==> src/rtl/fir_tap_sequencer.sv <==
// Tap sequencer for a time-multiplexed serial FIR (one shared MAC).
// Handshakes samples in, writes the circular sample RAM, walks all taps.
//
// Ports:
//   clock, i_reset      rising-edge clock, async active-low reset
//   i_valid, i_sample   input sample handshake (with o_ready)
//   i_clear             zero the sample buffer (honoured in IDLE only)
//   o_ready             a sample can be accepted this cycle
//   o_wr_en/addr/data   sample RAM write port
//   o_rd_addr           sample RAM read address (1-cycle latency)
//   o_coef_addr         coefficient ROM address (1-cycle latency)
//   o_mac_en, o_mac_clr MAC enable / load-instead-of-accumulate
//   o_out_valid         accumulator holds a finished output
//   o_drop              registered: sample offered while not ready
module fir_tap_sequencer #(
    parameter int NTAPS   = 16,
    parameter int NB_DATA = 8,
    parameter int NB_ADDR = $clog2(NTAPS)
) (
    input  logic               clock,
    input  logic               i_reset,
    input  logic               i_valid,
    input  logic [NB_DATA-1:0] i_sample,
    input  logic               i_clear,
    output logic               o_ready,
    output logic               o_wr_en,
    output logic [NB_ADDR-1:0] o_wr_addr,
    output logic [NB_DATA-1:0] o_wr_data,
    output logic [NB_ADDR-1:0] o_rd_addr,
    output logic [NB_ADDR-1:0] o_coef_addr,
    output logic               o_mac_en,
    output logic               o_mac_clr,
    output logic               o_out_valid,
    output logic               o_drop
);

    typedef enum logic [2:0] {
        S_INIT,
        S_CLEAR,
        S_IDLE,
        S_WRITE,
        S_MAC,
        S_DRAIN,
        S_DONE
    } state_t;

    localparam logic [NB_ADDR-1:0] LAST  = NB_ADDR'(NTAPS - 1);
    localparam logic [NB_ADDR-1:0] NT_A  = NB_ADDR'(NTAPS);
    localparam logic [NB_ADDR-1:0] ONE_A = NB_ADDR'(1);

    state_t             state;
    state_t             state_nxt;
    logic [NB_ADDR-1:0] k;
    logic [NB_ADDR-1:0] k_nxt;
    logic [NB_ADDR-1:0] wp;
    logic [NB_ADDR-1:0] wp_nxt;
    logic [NB_DATA-1:0] sample_q;
    logic [NB_DATA-1:0] sample_nxt;
    logic               drop_q;

    always_ff @(posedge clock or negedge i_reset) begin
        if (!i_reset) begin
            state    <= S_INIT;
            k        <= '0;
            wp       <= '0;
            sample_q <= '0;
            drop_q   <= 1'b0;
        end else begin
            state    <= state_nxt;
            k        <= k_nxt;
            wp       <= wp_nxt;
            sample_q <= sample_nxt;
            drop_q   <= i_valid && (state != S_IDLE);
        end
    end

    always_comb begin
        state_nxt  = state;
        k_nxt      = k;
        wp_nxt     = wp;
        sample_nxt = sample_q;
        case (state)
            S_INIT: begin
                state_nxt = S_CLEAR;
                k_nxt     = '0;
            end
            S_CLEAR: begin
                if (k == LAST) begin
                    state_nxt = S_IDLE;
                    k_nxt     = '0;
                    wp_nxt    = '0;
                end else begin
                    k_nxt = k + ONE_A;
                end
            end
            S_IDLE: begin
                // clear has priority; the offered sample is simply not taken
                if (i_clear) begin
                    state_nxt = S_CLEAR;
                    k_nxt     = '0;
                end else if (i_valid) begin
                    sample_nxt = i_sample;
                    state_nxt  = S_WRITE;
                end
            end
            S_WRITE: begin
                state_nxt = S_MAC;
                k_nxt     = '0;
            end
            S_MAC: begin
                if (k == LAST) begin
                    state_nxt = S_DRAIN;
                    k_nxt     = '0;
                end else begin
                    k_nxt = k + ONE_A;
                end
            end
            S_DRAIN: state_nxt = S_DONE;
            S_DONE: begin
                wp_nxt    = (wp == LAST) ? '0 : wp + ONE_A;
                state_nxt = S_IDLE;
            end
            default: state_nxt = S_INIT;
        endcase
    end

    always_comb begin
        o_wr_en     = 1'b0;
        o_wr_addr   = '0;
        o_wr_data   = '0;
        o_rd_addr   = '0;
        o_coef_addr = '0;
        o_mac_en    = 1'b0;
        o_mac_clr   = 1'b0;
        o_out_valid = 1'b0;
        unique case (1'b1)
            (state == S_CLEAR): begin
                o_wr_en   = 1'b1;
                o_wr_addr = k;
            end
            (state == S_WRITE): begin
                o_wr_en   = 1'b1;
                o_wr_addr = wp;
                o_wr_data = sample_q;
            end
            (state == S_MAC): begin
                // wp+NTAPS-k is < NTAPS when wp<k, so modular
                // NB_ADDR arithmetic yields the right address
                o_rd_addr   = (wp >= k) ? wp - k : wp + NT_A - k;
                o_coef_addr = k;
                // MAC trails its address by the 1-cycle read latency
                o_mac_en    = (k != '0);
                o_mac_clr   = (k == ONE_A);
            end
            (state == S_DRAIN): o_mac_en = 1'b1;
            (state == S_DONE):  o_out_valid = 1'b1;
            default: ;
        endcase
    end

    assign o_ready = (state == S_IDLE) && !i_clear;
    assign o_drop  = drop_q;

endmodule

==> config.mk <==
export PLATFORM = ihp-sg13g2
export DESIGN_NAME = fir_tap_sequencer
export DESIGN_NICKNAME = d
export VERILOG_FILES = /design/src/rtl/fir_tap_sequencer.sv
export SDC_FILE = /design/constraint.sdc
export NUM_CORES = 1
export LEC_CHECK = 0
export ABC_AREA = 1
export BUFFER_PORTS_ARGS = -buffer_cell sg13g2_buf_2
export CELL_PAD_IN_SITES_DETAIL_PLACEMENT = 0
export CELL_PAD_IN_SITES_GLOBAL_PLACEMENT = 1
export CORE_MARGIN = 24
export CORE_UTILIZATION = 29
export CTS_CLUSTER_SIZE = 6
export DETAILED_ROUTE_END_ITERATION = 6
export PLACE_DENSITY_LB_ADDON = 0.12
export SLEW_MARGIN = 20
export SYNTH_ARGS = -nofsm -noshare
export SYNTH_HDL_FRONTEND = slang
export SYNTH_SLANG_ARGS = --single-unit
==> constraint.sdc <==
create_clock -name clock -period 1.6 [get_ports clock]
set_clock_uncertainty 0.2 [all_clocks]
set_input_delay 0.24 -clock clock [delete_from_list [all_inputs] [get_ports clock]]
set_output_delay 0.24 -clock clock [all_outputs]
set_load 0.05 [all_outputs]
==> results of run 1 <==
==> cell type report <==
cell class	count	share of cell area (%)
clock buffers	5	2.78
inverters	18	4.30
multi-input cells	103	38.9
flip-flops and latches	20	37.7
repair buffers	46	16.3
==> power groups by stage <==
stage / logic [mW] / registers [mW] / clock network, mW
after detailed placement: 0.988 / 1.09 / 0
final: 1.03 / 1.09 / 0.234
after global placement: 0.980 / 1.09 / 0
after global routing: 1.13 / 1.12 / 0.262
after floorplan: 0.726 / 1.08 / 0
after CTS: 1.01 / 1.09 / 0.237
==> logic make-up after synthesis <==
logic type,synth area share [%]
AND/OR/NAND/NOR,29.0
flip-flops,47.3
XOR/XNOR,1.40
multiplexers,7.01
buffers and inverters,5.35
AO/OA/AOI/OAI,9.90
==> how the worst max path moves through the flow <==
| stage | to | startpoint | slack, ns | cells past startpoint |
|---|---|---|---|---|
| after floorplan | o_wr_addr[2] | state[0]$_DFFE_PN0P_ | -0.04 | 5 |
| after global placement | o_wr_data[3] | state[0]$_DFFE_PN0P_ | 0.13 | 6 |
| after detailed placement | o_rd_addr[2] | state[2]$_DFFE_PN0P_ | 0.12 | 5 |
| after CTS | o_rd_addr[3] | wp[0]$_DFFE_PN0P_ | 0.003 | 9 |
| after global routing | o_rd_addr[3] | k[2]$_DFFE_PN0P_ | 0.004 | 7 |
| final | o_wr_addr[0] | state[0]$_DFFE_PN0P_ | 0.09 | 6 |
==> registers in the layout, indices dropped and copies added (netlist names) <==
signal and count:
sample_q 8, o_drop 1, k 4, state 3, wp 4
==> metrics by stage <==
stage               hold WS [ns]  total power [mW]
global placement           0.107              2.07
detailed placement         0.108              2.08
floorplan                 0.0860              1.81
finish                    0.0216              2.35
CTS                       0.0207              2.33
global route              0.0304              2.51
==> cells in the mapped netlist (all sizes together) <==
cell,number,area share [%]
a21oi,9,3.9
a22oi,3,1.6
and2,1,0.44
buf,1,0.35
dfrbpq,20,47
inv,18,5.0
mux2,8,7.0
nand2,22,7.9
nand2b,4,1.8
nand3,2,0.88
nor2,16,5.6
nor2b,15,6.7
nor3,9,4.6
nor4,2,1.1
o21ai,10,4.4
xnor2,1,0.70
xor2,1,0.70
==> worst max-delay path, delay by kind of cell, from the launching register on <==
kind / cells / cell delay [ns]
AOI/OAI and AO/OA: 1 / 0.09
and+or+nand+nor: 2 / 0.20
DFF: 1 / 0.24
buffers and inverters: 3 / 0.34
==> routing by layer <==
metal   vias up  global-route usage, %  routed length [um]
Metal1      581                      -                   -
Metal2      461                   9.91                2680
Metal3       10                   6.00                2100
Metal4        0                      0                  23
Metal5        -                      0                   0
==> repair_timing <==
action | 4_1_cts | 5_1_grt
setup buffers | 0 | 2
endpoints found under the setup margin | 19 | 21
hold buffers | 0 | 0
hold endpoints to repair | 0 | 0
resized for setup | 6 | 12
==> metrics, run 1 <==
WL final 4800 um; DRT iter0 DRCs 69; sequential share of power 46.5%; pre-CTS setup slack 0.119 ns; CTS tree done; area of the multi-input gates 1020 um2; outcome complete, no violations; period utilization 94.4%; Yosys cell types 21; Pint 1.49 mW; Rows 21; Starting Density 30.9%; post-route cell area 2610 um2; R2R Setup Slk 0.28 ns; remaining antenna violation count after routing 0; dpl cells 185; H-tree depth 2; combinational power share 43.6%; via count 1,052; Crit path largest cell delay 0.24 ns; Leak Pwr 264 nW; Yosys warning count 1; largest net degree at the start of global routing 9; drt wl/cell 25.0 um; Switch Pwr 0.864 mW; Fin. Hold Viols 0; drt drc 0; routability congestion estimate 0.503; Crit. End Element output port; clock tree sinks 20; port bufs 37; Peak VDD IR 5.53 mV; post-layout util 39.0%; Worst Hold Class input pin to flop; reg2reg start k[0]$_DFFE_PN0P_; Syn Area/Cell 14.6 um2; setup violators final 0; Max-slew headroom 89.9%; critical path's slowest cell dfrbpq_2; number of max-cap violations 0; Die ar. 17,600 um2; Worst Path Arrival 1.07 ns; Die Span Y 132 um; worst skew pair latency 0.19 ns; CTS Buf Count 5; sequential area share after synthesis 47.3%; Req. time, crit path 1.16 ns; Cell Area, Placed 2470 um2; most frequent cells in the layout 35 x buf_2, 19 x nand2_1, 17 x dfrbpq_1, 15 x nor2_1, 13 x nor2b_1; crit path time final 1.51 ns; final cell count without fillers 192; crit start category flop; Core Region 6710 um2; fmax 662 MHz; flip-flop and latch area 985 um2; All-Layer GR Usage 3.87%; dpl hpwl 3890 um; nets 206; clock buffer depth 2; Reg clk slew, reported paths 0.04 ns; Net Sw Frac 36.7%; syn nets 154; Seq cells post-synth 20; synthesized cell area 2070 um2; n_taps 0; crit path cell chain inv_2 > nor2_2 > nand2_2 > buf_1 > o21ai_1 > buf_2; smallest setup slack after layout 0.0900 ns; crit path kind flop to output port; most common cell after layout, fill and taps aside buf_2; Mapped Cells 142; antenna violations before repair 0; max-slew violation count 0; Layout area overhead 26.3%; Via density 5.48; die width 132 um; vias in the first global route 1,133; drt first pass iters 4; max-fanout violation count 0; layout cell share with drive strength beyond 1 33.3%; first-pass GRT wire length 7440 um; reg2reg end state[0]$_DFFE_PN0P_; CP Max Fanout 7; post-route setup TNS 0 ns; PwrDens 900 nW/um2; R2R cell count 7; IO Count 38; Hold EP o_drop$_DFF_PN0_; total of fill cells in the finished design 460; Clock Tree Root buf_4; Clk pwr share 9.9%; RSZ-0062 raised after global routing false; hold depth 3; ANT cells 0; Worst Tran Pin Value 0.254 ns; Hold Crit Start i_valid; total global routing overflow 0
Note: power is estimated with default switching activity, not from simulation.
==> inputs of run 2 (changes only) <==
ABC_AREA = default   (was 1)
CORE_MARGIN = default   (was 24)
CORE_UTILIZATION = 42   (was 29)
==> run 2 against run 1 <==
  * Core utilization grew 14 points
  * First-iteration DRC count grew 68%
  * Sequential share of layout area shrank 3.5 points
  * Register-to-register slack gained 0.03 ns
  * Largest cell class unchanged
  * Critical endpoint is now o_rd_addr[3]
==> metrics, run 2 <==
port bufs 37 (unchanged); post-route setup TNS 0 ns (unchanged); area of the multi-input gates 1300 um2 (was 1020 um2); Core Region 5480 um2 (was 6710 um2); Metal3 WL 2100 um (about the same); Peak VDD IR 6.26 mV (was 5.53 mV); PwrDens 815 nW/um2 (was 900 nW/um2); ANT cells 0 (unchanged); cell with the most instances after synthesis dfrbpq_1 (was nand2_1); Layout area overhead 16.5% (was 26.3%); Rows 19 (was 21); Via density 5.92 (was 5.48); reg2reg start k[1]$_DFFE_PN0P_ (was k[0]$_DFFE_PN0P_); CP Max Fanout 8 (was 7); Largest register FFs 8 (unchanged); WL final 5170 um (was 4800 um); Fin. Hold Viols 0 (unchanged); largest cells by area after synthesis dfrbpq_1 40%, mux2_1 6.6%, and2_1 5.5% (was dfrbpq_1 47%, nand2_1 7.4%, mux2_1 7.0%); hold_buf cts 0 (unchanged); dpl hpwl 4170 um (was 3890 um); Yosys warning count 1 (unchanged); period utilization 94.1% (was 94.4%); die width 112 um (was 132 um); vias in the first global route 1,328 (was 1,133); Post-synth top cells 20 x dfrbpq_1, 17 x nor2_1, 15 x and2_1, 13 x a21oi_1, 12 x o21ai_1 (was 21 x nand2_1, 20 x dfrbpq_1, 17 x inv_1, 16 x nor2_1, 14 x nor2b_1); crit path kind flop to output port (unchanged); layout cell share with drive strength beyond 1 24.4% (was 33.3%); synthesized cell area 2480 um2 (was 2070 um2); global route hottest layer Metal2 (unchanged); critical path capture point o_rd_addr[3] (was o_wr_addr[0]); flip-flop and latch area 987 um2 (was 985 um2); top flop regs sample_q: 8 flops, k: 4 flops, wp: 4 flops (unchanged); Hold Crit Start i_valid (unchanged); Yosys cell types 29 (was 21); Seq cells post-synth 20 (unchanged); Metal4 Track Usage GR 0% (unchanged); crit start category flop (unchanged); first-pass GRT wire length 8420 um (was 7440 um); CTS Buf Count 5 (unchanged); All-Layer GR Usage 6.01% (was 3.87%); Clock Tree Root buf_4 (unchanged); Worst Hold Class input pin to flop (unchanged); total of fill cells in the finished design 329 (was 460); IO Count 38 (unchanged); CP Launch Point wp[1]$_DFFE_PN0P_ (was state[0]$_DFFE_PN0P_); n_taps 0 (unchanged); Crit. End Element output port (unchanged); reg2reg end k[3]$_DFFE_PN0P_ (was state[0]$_DFFE_PN0P_); Leak Pwr 175 nW (was 264 nW); routability congestion estimate 0.487 (was 0.503); drt wl/cell 23.8 um (was 25.0 um); area leader, netlist dfrbpq_1 (unchanged); GR Util Metal2 16.1% (was 9.91%); fmax 664 MHz (was 662 MHz); drt first pass iters 4 (unchanged); area share of the largest cell type after synthesis 39.5% (was 47.3%); Starting Density 45.2% (was 30.9%); total power 2.35 mW (about the same); most frequent cells in the layout 37 x buf_2, 18 x buf_1, 16 x nor2_1, 16 x dfrbpq_1, 15 x and2_1 (was 35 x buf_2, 19 x nand2_1, 17 x dfrbpq_1, 15 x nor2_1, 13 x nor2b_1); clock tree sinks 20 (unchanged); routed wl Metal4 127 um (was 23 um); main flop type after synthesis dfrbpq_1 (unchanged); max-fanout violation count 0 (unchanged); clock buffer depth 2 (unchanged); wl on Metal2 2930 um (was 2680 um); most common cell after layout, fill and taps aside buf_2 (unchanged); sequential area share after synthesis 39.5% (was 47.3%); total global routing overflow 0 (unchanged); drt drc 0 (unchanged); largest net degree at the start of global routing 9 (unchanged); CTS tree done (unchanged); setup violators final 0 (unchanged); R2R Setup Slk 0.31 ns (was 0.28 ns); number of max-cap violations 0 (unchanged); largest register by flop count sample_q (unchanged); via count 1,285 (was 1,052); Die ar. 12,500 um2 (was 17,600 um2); Mapped Cells 167 (was 142); DRT iter0 DRCs 116 (was 69); Syn Area/Cell 14.8 um2 (was 14.6 um2); R2R cell count 5 (was 7); outcome complete, no violations (unchanged); Reg clk slew, reported paths 0.04 ns (about the same); Metal3 GRT Util 8.87% (was 6.00%); Die Span Y 112 um (was 132 um); Req. time, crit path 1.16 ns (about the same); Worst Tran Pin Value 0.236 ns (was 0.254 ns); nets 231 (was 206); H-tree depth 2 (unchanged); Worst Path Arrival 1.06 ns (was 1.07 ns); remaining antenna violation count after routing 0 (unchanged); Max-slew headroom 90.6% (was 89.9%); crit path time final 1.50 ns (was 1.51 ns); syn nets 179 (was 154); max-slew violation count 0 (unchanged); RSZ-0062 raised after global routing false (unchanged); worst skew pair latency 0.19 ns (about the same); hold depth 3 (unchanged); antenna violations before repair 0 (unchanged)
-- run 2: changes by cell type after synthesis, sizes merged, moves of 7 or more --
cell | before | now
inv | 18 | 6
nand2 | 22 | 12
nand2b | 4 | 12
nor2b | 15 | 8
and2 | 1 | 15
buf | 1 | 11
-- run 2: worst min-delay path by stage --
| stage | endpoint |
|---|---|
| floorplan | sample_q[0]$_DFFE_PN0P_ |
| global placement | sample_q[7]$_DFFE_PN0P_ |
| detailed placement | sample_q[2]$_DFFE_PN0P_ |
| CTS | o_drop$_DFF_PN0_ |
| global route | o_drop$_DFF_PN0_ |
| finish | o_drop$_DFF_PN0_ |
-- run 2: worst max-delay path, stage by stage, from the launching register on --
cell      delay (ns)
dfrbpq_2        0.23
nor2b_1         0.13
a21oi_1         0.07
o21ai_1         0.13
mux2_1          0.18
buf_2           0.14
-- run 2: kinds of logic after synthesis --
group	Yosys count	share of synthesized area, %
AOI/OAI and AO/OA	30	11.7
xor gates and xnor gates	6	3.51
buffers and inverters	17	8.13
DFF	20	39.5
muxes	9	6.59
and+or+nand+nor	85	30.5
-- run 2: where the power goes --
group	internal, mW	switching [mW]
combinational	0.414	0.653
sequential	0.953	0.110
clock	0.115	0.109
-- run 2: metrics by stage --
step / cells / hold slack, ns / setup WS (ns) / cell area (um2) / utilization, %
floorplan: 167 / 0.0981 / 0.122 / 2480 / -
global placement: 212 / 0.108 / 0.216 / 2800 / 51.0
detailed placement: 212 / 0.108 / 0.167 / 2800 / 51.0
CTS: 217 / 0.0120 / 0.000928 / 2870 / 52.4
global route: 217 / 0.00796 / 0.00166 / 2890 / 52.7
finish: 217 / 0.0167 / 0.0951 / 2890 / 52.7
-- run 2: per-layer routing --
| layer | vias to the layer above | part of all wire, % |
|---|---|---|
| Metal1 | 676 | - |
| Metal2 | 574 | 57 |
| Metal3 | 33 | 41 |
| Metal4 | 2 | 2.5 |
| Metal5 | - | 0.15 |
-- run 2: area by class of cell --
cell class / instances / area share, %
clock buffers: 5 / 2.51
flip-flops and latches: 20 / 34.2
inverters: 6 / 1.57
repair buffers: 56 / 16.7
multi-input cells: 130 / 45.1
-- run 2: timing repair --
item / in CTS / in global routing
setup buffers: 0 / 0
setup endpoints to repair: 10 / 15
resized for setup: 1 / 6
endpoints found under the hold margin: 0 / 0
==> inputs of run 3 (changes only) <==
MAX_ROUTING_LAYER = Metal4   (was default)
SLEW_MARGIN = 15   (was 20)
==> run 3 against run 2 <==
  * First-iteration DRC count increased by 6.0%
  * Hold slack is essentially flat
  * Core utilization is the same
  * Non-clock buffer count unchanged
  * Worst setup slack improved by 0.00086 ns
  * Routed wire length barely moved
  * Cell count unchanged
  * Clock power about the same
  * Sequential share of layout area unchanged
  * Clock-buffer cell count unchanged
  * Power about the same
==> metrics, run 3 (synthesis results as in run 2) <==
Layout area overhead 16.5% (unchanged); period utilization 94.0% (was 94.1%); Worst Tran Pin Value 0.238 ns (was 0.236 ns); via count 1,282 (was 1,285); DRT iter0 DRCs 123 (was 116); Switch Pwr 0.872 mW (about the same); All-Layer GR Usage 8.38% (was 6.01%); Metal4 Track Usage GR 0% (unchanged); fmax 665 MHz (was 664 MHz); Worst Hold Class input pin to flop (unchanged); Die ar. 12,500 um2 (unchanged); outcome complete, no violations (unchanged); clock tree sinks 20 (unchanged); Clock Tree Root buf_4 (unchanged); Core Region 5480 um2 (unchanged); max-fanout violation count 0 (unchanged); n_taps 0 (unchanged); max-slew violation count 0 (unchanged); Metal3 GRT Util 8.90% (was 8.87%); setup violators final 0 (unchanged); total global routing overflow 0 (unchanged); H-tree depth 2 (unchanged); nets 231 (unchanged); post-CTS setup repair buffer count 0 (unchanged); CTS tree done (unchanged); Clk pwr share 9.5% (about the same); Cell Area, Placed 2800 um2 (unchanged); global route hottest layer Metal2 (unchanged); RSZ-0062 raised after global routing false (unchanged); CP Max Fanout 8 (unchanged); Crit. End Element output port (unchanged); Worst Path Arrival 1.06 ns (about the same); Peak VDD IR 6.26 mV (about the same); Die Span Y 112 um (unchanged); Reg clk slew, reported paths 0.04 ns (about the same); die width 112 um (unchanged); routability congestion estimate 0.602 (was 0.487); Rows 19 (unchanged); top flop regs sample_q: 8 flops, k: 4 flops, wp: 4 flops (unchanged); CTS Buf Count 5 (unchanged); number of max-cap violations 0 (unchanged); most common cell after layout, fill and taps aside buf_2 (unchanged); layout cell share with drive strength beyond 1 24.4% (unchanged); hold_buf cts 0 (unchanged); ANT cells 0 (unchanged); port bufs 37 (unchanged); sequential share of power 45.2% (about the same); largest register by flop count sample_q (unchanged); WL final 5170 um (about the same); Req. time, crit path 1.16 ns (about the same); Leak Pwr 175 nW (unchanged); IO Count 38 (unchanged); drt drc 0 (unchanged); first-pass GRT wire length 8430 um (was 8420 um); PwrDens 815 nW/um2 (about the same); crit path time final 1.50 ns (about the same); drt wl/cell 23.8 um (about the same); Fin. Hold Viols 0 (unchanged); Via density 5.91 (was 5.92); vias in the first global route 1,337 (was 1,328); Pint 1.48 mW (about the same); largest net degree at the start of global routing 9 (unchanged); antenna violations before repair 0 (unchanged); area of the multi-input gates 1300 um2 (unchanged); total of fill cells in the finished design 329 (unchanged); Max-slew headroom 90.5% (was 90.6%); drt first pass iters 4 (unchanged); Largest register FFs 8 (unchanged); most frequent cells in the layout 37 x buf_2, 18 x buf_1, 16 x nor2_1, 16 x dfrbpq_1, 15 x and2_1 (unchanged); Starting Density 45.2% (unchanged); GR Util Metal2 16.1% (about the same); remaining antenna violation count after routing 0 (unchanged); Net Sw Frac 37.0% (was 37.1%); combinational power share 45.3% (about the same); worst skew pair latency 0.19 ns (about the same); crit start category flop (unchanged); post-route cell area 2890 um2 (unchanged); flip-flop and latch area 987 um2 (unchanged); dpl hpwl 4170 um (unchanged); post-route setup TNS 0 ns (unchanged); clock buffer depth 2 (unchanged); crit path kind flop to output port (unchanged); post-layout util 52.7% (unchanged)
run 3: layout make-up:
cell class,instances,area share (%)
Multi-Input combinational cell,130,45.1
Sequential cell,20,34.2
Timing Repair Buffer,56,16.7
Clock buffer,5,2.51
Inverter,6,1.57
run 3: worst paths after layout:
check,slack [ns],end,cells after the start,start
min,0.02,o_drop$_DFF_PN0_,3,i_valid
max in group asynchronous,0.83,wp[3]$_DFFE_PN0P_,2,i_reset
max,0.1,o_rd_addr[3],5,wp[1]$_DFFE_PN0P_
max reg2reg,0.32,k[3]$_DFFE_PN0P_,5,k[1]$_DFFE_PN0P_
min reg2reg,0.12,sample_q[6]$_DFFE_PN0P_,1,sample_q[6]$_DFFE_PN0P_
min in group asynchronous,0.07,state[0]$_DFFE_PN0P_,1,i_reset
run 3: critical path, stage by stage, from the launching register on:
cell and delay (ns):
dfrbpq_2 0.23, nor2b_1 0.13, a21oi_1 0.07, o21ai_1 0.13, mux2_1 0.18, buf_2 0.14
run 3: per-layer routing:
| layer | vias to the layer above | wire length (um) |
|---|---|---|
| Metal1 | 676 | - |
| Metal2 | 569 | 2910 |
| Metal3 | 37 | 2100 |
| Metal4 | 0 | 156 |
| Metal5 | - | 0 |
run 3: what timing repair did:
action	in CTS	in global routing
resized for setup	1	6
gates cloned	0	0
endpoints found under the setup margin	10	15
run 3: through the flow:
stage	power, mW	worst slack, ns	instances	hold slack [ns]
6_report	2.35	0.0960	217	0.0168
5_1_grt	2.51	0.00166	217	0.00796
4_1_cts	2.36	0.000928	217	0.0120
3_5_place_dp	2.13	0.167	212	0.108
3_3_place_gp	2.11	0.216	212	0.108
2_1_floorplan	1.91	0.122	167	0.0981
run 3: power groups by stage:
stage / Clock [mW] / Combinational (mW) / Sequential (mW)
2_1_floorplan: 0 / 0.888 / 1.02
3_3_place_gp: 0 / 1.05 / 1.06
3_5_place_dp: 0 / 1.06 / 1.06
4_1_cts: 0.232 / 1.07 / 1.06
5_1_grt: 0.253 / 1.17 / 1.09
6_report: 0.224 / 1.07 / 1.06
